**src/rtl/search_pkg.sv**
```systemverilog
// search_pkg
// Shared types, constants and helpers for the brute-force search controller.
//   state_e    : controller states (IDLE, RUN, DRAIN, FOUND, DONE)
//   BASE_W     : base width for the default configuration (candidate minus lane bits)
//   N_LANES    : lane count for the default configuration
//   lowest_set : priority encoder returning the index of the lowest set flag
// The priority encoder handles up to MAX_LANES flags; narrower vectors are
// zero-extended by the caller, which limits LANE_BITS to MAX_LANE_BITS.
package search_pkg;

    localparam int DEF_CAND_W    = 32;
    localparam int DEF_LANE_BITS = 3;
    localparam int BASE_W        = DEF_CAND_W - DEF_LANE_BITS;
    localparam int N_LANES       = 2 ** DEF_LANE_BITS;

    localparam int MAX_LANE_BITS = 6;
    localparam int MAX_LANES     = 2 ** MAX_LANE_BITS;

    typedef enum logic [2:0] {
        IDLE,
        RUN,
        DRAIN,
        FOUND,
        DONE
    } state_e;

    // Scanning from the top down means the last hit written is the lowest
    // index, so the lowest lane wins when several lanes match at once.
    function automatic logic [MAX_LANE_BITS-1:0] lowest_set(input logic [MAX_LANES-1:0] flags);
        logic [MAX_LANE_BITS-1:0] idx;
        idx = '0;
        for (int i = MAX_LANES - 1; i >= 0; i--) begin
            if (flags[i]) begin
                idx = MAX_LANE_BITS'(i);
            end
        end
        return idx;
    endfunction

endpackage

```
**src/rtl/search_controller_if.sv**
```systemverilog
// search_controller_if
// Bundles the control inputs, lane match flags and result outputs of the
// search controller.
//   clear, enable, step : board-side controls (step is a debounced pulse)
//   lane_found          : per-lane match flags from the pipeline array
//   base_out/base_valid : base presented to the lanes and its issue strobe
//   running/done/found  : status
//   found_candidate/found_lane : latched match result
// Modports: master = board/pipeline side, slave = controller.
interface search_controller_if #(
    parameter int CAND_W    = 32,
    parameter int LANE_BITS = 3
);
    import search_pkg::*;

    localparam int IF_BASE_W  = CAND_W - LANE_BITS;
    localparam int IF_N_LANES = 2 ** LANE_BITS;

    logic                  clear;
    logic                  enable;
    logic                  step;
    logic [IF_N_LANES-1:0] lane_found;
    logic [IF_BASE_W-1:0]  base_out;
    logic                  base_valid;
    logic                  running;
    logic                  done;
    logic                  found;
    logic [CAND_W-1:0]     found_candidate;
    logic [LANE_BITS-1:0]  found_lane;

    modport master (
        output clear, enable, step, lane_found,
        input  base_out, base_valid, running, done, found, found_candidate, found_lane
    );

    modport slave (
        input  clear, enable, step, lane_found,
        output base_out, base_valid, running, done, found, found_candidate, found_lane
    );

endinterface

```
**src/rtl/result_delay_line.sv**
```systemverilog
// result_delay_line
// Fixed-depth shift register that replays each issue slot after DEPTH cycles,
// so the controller knows which base a lane result belongs to.
//   clk, rst_n : clock and asynchronous active-low reset
//   flush      : synchronous clear of every stage
//   slot       : value entering the line this cycle
//   tap        : value that entered DEPTH cycles ago
module result_delay_line #(
    parameter int WIDTH = 1,
    parameter int DEPTH = 1
) (
    input  logic             clk,
    input  logic             rst_n,
    input  logic             flush,
    input  logic [WIDTH-1:0] slot,
    output logic [WIDTH-1:0] tap
);

    logic [WIDTH-1:0] stages [DEPTH];

    // Shifts one stage per cycle, with or without a real issue, so bubbles
    // stay aligned with the pipelines. A flush empties every stage so that
    // nothing issued before a restart can later look like a match.
    always_ff @(posedge clk or negedge rst_n) begin
        if (!rst_n) begin
            for (int i = 0; i < DEPTH; i++) begin
                stages[i] <= '0;
            end
        end else if (flush) begin
            for (int i = 0; i < DEPTH; i++) begin
                stages[i] <= '0;
            end
        end else begin
            stages[0] <= slot;
            for (int i = 1; i < DEPTH; i++) begin
                stages[i] <= stages[i-1];
            end
        end
    end

    assign tap = stages[DEPTH-1];

endmodule

```
**src/rtl/search_controller.sv**
```systemverilog
// search_controller
// Drives a base candidate to 2**LANE_BITS MD5 lanes (lane i hashes
// {base, i}). Supports free-run, pause and single-step. After the last base
// it drains the pipelines before reporting done. A latency-matched delay line
// lets it latch the exact candidate that matched.
//   CLK, reset_n : clock and asynchronous active-low reset
//   bus (slave)  : controls, lane match flags, issued base and results
module search_controller #(
    parameter int CAND_W       = 32,
    parameter int LANE_BITS    = 3,
    parameter int PIPE_LATENCY = 64
) (
    input  logic                CLK,
    input  logic                reset_n,
    search_controller_if.slave  bus
);
    import search_pkg::*;

    localparam int CTRL_BASE_W = CAND_W - LANE_BITS;
    localparam int DRAIN_W     = $clog2(PIPE_LATENCY + 1);
    localparam int TAP_W       = CTRL_BASE_W + 1;

    state_e                 state;
    state_e                 next_state;
    logic [CTRL_BASE_W-1:0] base_cnt;
    logic [DRAIN_W-1:0]     drain_cnt;
    logic [CAND_W-1:0]      cand_q;
    logic [LANE_BITS-1:0]   lane_q;
    logic                   issue;
    logic                   match;
    logic                   last_base;
    logic                   drain_expired;
    logic [TAP_W-1:0]       tap;
    logic                   tap_valid;
    logic [CTRL_BASE_W-1:0] tap_base;
    logic [LANE_BITS-1:0]   hit_lane;

    result_delay_line #(
        .WIDTH (TAP_W),
        .DEPTH (PIPE_LATENCY)
    ) u_delay (
        .clk   (CLK),
        .rst_n (reset_n),
        .flush (bus.clear),
        .slot  ({issue, base_cnt}),
        .tap   (tap)
    );

    assign {tap_valid, tap_base} = tap;
    assign hit_lane = LANE_BITS'(lowest_set(MAX_LANES'(bus.lane_found)));

    // State register.
    always_ff @(posedge CLK or negedge reset_n) begin
        if (!reset_n) begin
            state <= IDLE;
        end else begin
            state <= next_state;
        end
    end

    // Next state and issue decision. The all-ones base is the final issue,
    // so its cycle sends the FSM to DRAIN. Two overrides apply in order:
    // a match aligned with a valid tap beats a terminal issue or drain
    // expiry, and clear beats everything and cancels any issue.
    always_comb begin
        next_state    = state;
        issue         = 1'b0;
        last_base     = &base_cnt;
        drain_expired = (drain_cnt == DRAIN_W'(PIPE_LATENCY - 1));
        match         = tap_valid && (|bus.lane_found) &&
                        (state == IDLE || state == RUN || state == DRAIN);

        case (state)
            IDLE: begin
                if (bus.enable) begin
                    next_state = RUN;
                end else if (bus.step) begin
                    issue = 1'b1;
                    if (last_base) begin
                        next_state = DRAIN;
                    end
                end
            end
            RUN: begin
                if (!bus.enable) begin
                    next_state = IDLE;
                end else begin
                    issue = 1'b1;
                    if (last_base) begin
                        next_state = DRAIN;
                    end
                end
            end
            DRAIN: begin
                if (drain_expired) begin
                    next_state = DONE;
                end
            end
            FOUND:   next_state = FOUND;
            DONE:    next_state = DONE;
            default: next_state = IDLE;
        endcase

        if (match) begin
            next_state = FOUND;
        end

        if (bus.clear) begin
            next_state = IDLE;
            issue      = 1'b0;
        end
    end

    // Base counter, drain counter and latched result. The counter simply
    // wraps after the final base; the FSM is in DRAIN by then, so the
    // wrapped value is never issued. The drain counter only runs inside
    // DRAIN, so it starts from zero on entry.
    always_ff @(posedge CLK or negedge reset_n) begin
        if (!reset_n) begin
            base_cnt  <= '0;
            drain_cnt <= '0;
            cand_q    <= '0;
            lane_q    <= '0;
        end else if (bus.clear) begin
            base_cnt  <= '0;
            drain_cnt <= '0;
            cand_q    <= '0;
            lane_q    <= '0;
        end else begin
            if (issue) begin
                base_cnt <= base_cnt + 1'b1;
            end
            if (state != DRAIN) begin
                drain_cnt <= '0;
            end else if (!drain_expired) begin
                drain_cnt <= drain_cnt + 1'b1;
            end
            if (match) begin
                lane_q <= hit_lane;
                cand_q <= {tap_base, hit_lane};
            end
        end
    end

    assign bus.base_out        = base_cnt;
    assign bus.base_valid      = issue;
    assign bus.running         = (state == RUN) || (state == DRAIN);
    assign bus.done            = (state == DONE);
    assign bus.found           = (state == FOUND);
    assign bus.found_candidate = cand_q;
    assign bus.found_lane      = lane_q;

endmodule
```
**src/flat_wrapper.sv**
```systemverilog
// flat-port wrapper written by rule: the top's interface ports become plain ports
module search_controller_flat import search_pkg::*;
#(
    parameter int CAND_W       = 32,
    parameter int LANE_BITS    = 3,
    parameter int PIPE_LATENCY = 64
)
  (CLK, reset_n, bus_clear, bus_enable, bus_step, bus_lane_found, bus_base_out, bus_base_valid, bus_running, bus_done, bus_found, bus_found_candidate, bus_found_lane);
  search_controller_if #(.CAND_W(CAND_W), .LANE_BITS(LANE_BITS)) bus_i ();
  input  logic CLK;
  input  logic reset_n;
  input wire logic [$bits(bus_i.clear)-1:0] bus_clear;
  input wire logic [$bits(bus_i.enable)-1:0] bus_enable;
  input wire logic [$bits(bus_i.step)-1:0] bus_step;
  input wire logic [$bits(bus_i.lane_found)-1:0] bus_lane_found;
  output wire logic [$bits(bus_i.base_out)-1:0] bus_base_out;
  output wire logic [$bits(bus_i.base_valid)-1:0] bus_base_valid;
  output wire logic [$bits(bus_i.running)-1:0] bus_running;
  output wire logic [$bits(bus_i.done)-1:0] bus_done;
  output wire logic [$bits(bus_i.found)-1:0] bus_found;
  output wire logic [$bits(bus_i.found_candidate)-1:0] bus_found_candidate;
  output wire logic [$bits(bus_i.found_lane)-1:0] bus_found_lane;
  assign bus_i.clear = bus_clear;
  assign bus_i.enable = bus_enable;
  assign bus_i.step = bus_step;
  assign bus_i.lane_found = bus_lane_found;
  assign bus_base_out = bus_i.base_out;
  assign bus_base_valid = bus_i.base_valid;
  assign bus_running = bus_i.running;
  assign bus_done = bus_i.done;
  assign bus_found = bus_i.found;
  assign bus_found_candidate = bus_i.found_candidate;
  assign bus_found_lane = bus_i.found_lane;
  search_controller #(.CAND_W(CAND_W), .LANE_BITS(LANE_BITS), .PIPE_LATENCY(PIPE_LATENCY)) u_core (.CLK(CLK), .reset_n(reset_n), .bus(bus_i));
endmodule
```
**config.mk**
```make
export PLATFORM = asap7
export DESIGN_NAME = search_controller_flat
export DESIGN_NICKNAME = d
export VERILOG_FILES = /design/src/rtl/search_pkg.sv /design/src/rtl/search_controller_if.sv /design/src/rtl/result_delay_line.sv /design/src/rtl/search_controller.sv /design/src/flat_wrapper.sv
export SDC_FILE = /design/constraint.sdc
export NUM_CORES = 2
export LEC_CHECK = 0
export BUFFER_PORTS_ARGS = -buffer_cell BUFx2_ASAP7_75t_R
export CORE_MARGIN = 1.2
export CORE_UTILIZATION = 40
export CORNER = TC
export DETAILED_ROUTE_END_ITERATION = 16
export GPL_TIMING_DRIVEN = 0
export MAX_ROUTING_LAYER = M5
export PLACE_DENSITY = 0.61
export SYNTH_ARGS = -nofsm -noshare
export SYNTH_HDL_FRONTEND = slang
export SYNTH_SLANG_ARGS = --single-unit
```
**constraint.sdc**
```tcl
# times in ps, capacitances in fF
create_clock -name CLK -period 560 [get_ports CLK]
set_input_delay 84 -clock CLK [delete_from_list [all_inputs] [get_ports CLK]]
set_output_delay 84 -clock CLK [all_outputs]
set_load 3 [all_outputs]
```
==> run metrics <==
depth of the worst hold-timing path=3; fmax=1.801 GHz; # IOs=81; Leak Pwr=566.3 nW; clk sink count=1991; M3 Use GR=12.40%; vias per cell=6.120; CP Launch Type=input port; Crit Path Max Fanout=101; CP cell instances=BUFx2 > BUFx2 > BUFx2 > BUFx8 > BUFx24 > BUFx24 > BUFx24 > BUFx24 > BUFx24 > BUFx24 > BUFx24; Critical Path RT=682 ps; CTS Buf Count=100; vias=44150; Tot Pwr=6.097 mW; Final Cycle Share=99.13%; latest clock arrival within the worst-skew pair=109 ps; total negative slack=0 ps; GRT Residual Overflow=0; initial core utilization=40.34%; clk slew on worst S/H paths=17 ps; Slowest cell on crit path=BUFx24; M2 usage=13.78%; Worst Hold Class=input port to flip-flop; die height=51.62 um; Post-Syn Area=968.9 um2; most used cell, CP=BUFx24; crit-path max cell delay=53 ps; area delta synth->final=17.86%; worst slew pin tran=248.2 ps; die span in x=51.62 um; GPL Wtd Cong=0.5860; critical path class=input port to asynchronous set/reset pin; cell row count=181; Detailed Routing Iterations Pass 1=4; Total GRT Usage=7.596%; PortBufs=79; Initial DRC Count=1399; final instance area=1142 um2; Max Cap Viol=0; clk root buf=BUFx16f; Crit. End Element=asynchronous set/reset pin; fraction of registers with async set/reset=100.0%; fin crit period=555.1 ps; DP Area=1085 um2; RSZ-0062 raised after global routing=false; M4 usage=1.327%; maximum buffer depth of the clock tree=3; Slew Viols, Final=0; Yosys reg bits=1991; Setup WS post-layout=4.850 ps; H-Tree Depth=3; sequential share of the synthesized area=77.90%; first-pass GRT wire length=21070 um; DRC=0; most frequent cells in the layout=DFFASRHQNx1 (1991), TIEHIx1 (1991), NOR2x1 (1932); Max IR drop VDD=4159 uV; top_reg_cell synth=DFFASRHQNx1; DRT antenna net count=0; status=completed; share of cells above drive strength 1=8.920%; final layout net count=6691; final setup violation count=0; core area=2401 um2; post-DP HPWL=8457 um; Rel. slew slack=22.44%; Ant. Diodes=0; Fin. Hold Viols=0; vias in the first global route=42140; Synth warnings=1; PwrDens=5340 nW/um2; library cells used by synthesis=32; FF-to-FF path depth=8; Mean Syn Cell Area=0.2163 um2; pre-CTS setup slack=16.06 ps; grt peak-use layer=M2; CTS tree=done; Mapped Cells=4479; largest net degree at the start of global routing=109; DIE AREA=2664 um2; WL/cell=1.742 um; Clock Skews=14.78 ps; WL final=12570 um; CP arrival=677 ps; worst hold slack=20.47 ps
-- power by group --
group	internal, mW	total, mW	switching [mW]
registers	2.25	2.26	0.000609
clock network	2.05	3.50	1.44
logic	0.0495	0.343	0.293
-- cell families (layout without fill, tap and decap cells) --
kind of cell | after synthesis | in the layout | synth area share [%]
simple gates | 2066 | 2066 | 18.78
flops | 1991 | 1991 | 77.90
buf+inv | 329 | 620 | 2.251
compound gates | 88 | 88 | 1.001
xor+xnor | 4 | 4 | 0.06621
other cells | 1 | 1991 | 0.004515
-- worst paths after layout --
path,startpoint,endpoint,slack [ps]
worst max-delay path,reset_n,u_core.u_delay.stages[1670],5
worst min-delay path,bus_lane_found[1],u_core.bus.found_lane[0],20
max in group CLK,u_core.state[0],bus_base_valid,56
min in group asynchronous,reset_n,u_core.u_delay.stages[32],28
worst min register to register,u_core.u_delay.stages[1738],u_core.u_delay.stages[1708],37
worst max register to register,u_core.state[1],u_core.bus.base_out[16],202
-- cells in the mapped netlist (2+ instances only) --
cell,count,area share [%]
NAND2x1,35,0.32
AND2x2,14,0.13
BUFx6f,4,0.060
XOR2x2,2,0.033
OR4x1,13,0.14
OA21x2,4,0.042
OA211x2,36,0.43
NOR2x1,1932,17
DFFASRHQNx1,1991,78
AO32x1,3,0.036
BUFx3,3,0.027
INVx1,86,0.39
OAI21x1,3,0.036
BUFx2,236,1.8
AO221x1,3,0.045
AOI211x1,2,0.036
AND4x1,6,0.063
XNOR2x2,2,0.033
NOR3x1,3,0.050
AO21x1,32,0.29
OR5x1,5,0.060
OR3x1,23,0.21
AND3x1,12,0.11
AND5x1,13,0.16
OR4x2,2,0.024
OR2x2,6,0.054
AOI21x1,3,0.036
-- layer usage --
layer / part of all wire (%) / routed length [um] / vias up
M5: 2.4 / 302 / 0
M3: 53 / 6721 / 1489
M4: 6.6 / 830 / 213
M7: 0 / 0 / -
M1: - / - / 15870
M6: 0 / 0 / 0
M2: 37 / 4711 / 26570
-- per-stage QoR --
step                util, %  cells
finish                47.55   7213
global route          47.55   7213
CTS                   47.52   7211
detailed placement    45.16   7023
global placement      44.76   7001
floorplan                 -   6469
-- timing repair --
| item | 4_1_cts | 5_1_grt |
|---|---|---|
| endpoints found under the hold margin | 78 | 0 |
| hold buffers | 4 | 0 |
| setup endpoints to repair | 0 | 101 |
| setup buffers | 0 | 0 |
-- critical path: cells and delay by family --
kind / cells / cell delay (ps)
buffers and inverters: 11 / 387
-- registers in the layout, summed over array words and instances (netlist names) --
register                    count
u_core.state                    3
u_core.u_delay.stages        1890
u_core.bus.found_lane           2
u_core.bus.base_out            29
u_core.drain_cnt                7
u_core.bus.found_candidate     30
u_core.u_delay.tap             30
-- cell type report --
| cell class | count | area, um2 |
|---|---|---|
| buffer | 243 | 18.05 |
| clock buffer | 142 | 50.36 |
| clock inverter | 42 | 5.890 |
| fill | 10730 | 1260 |
| inverter | 86 | 3.762 |
| multi-input combinational | 2158 | 192.3 |
| sequential | 1991 | 754.7 |
| tap | 453 | 13.21 |
| tie | 1991 | 87.09 |
| timing repair buffer | 107 | 16.52 |
Note: power is estimated with default switching activity, not from simulation.
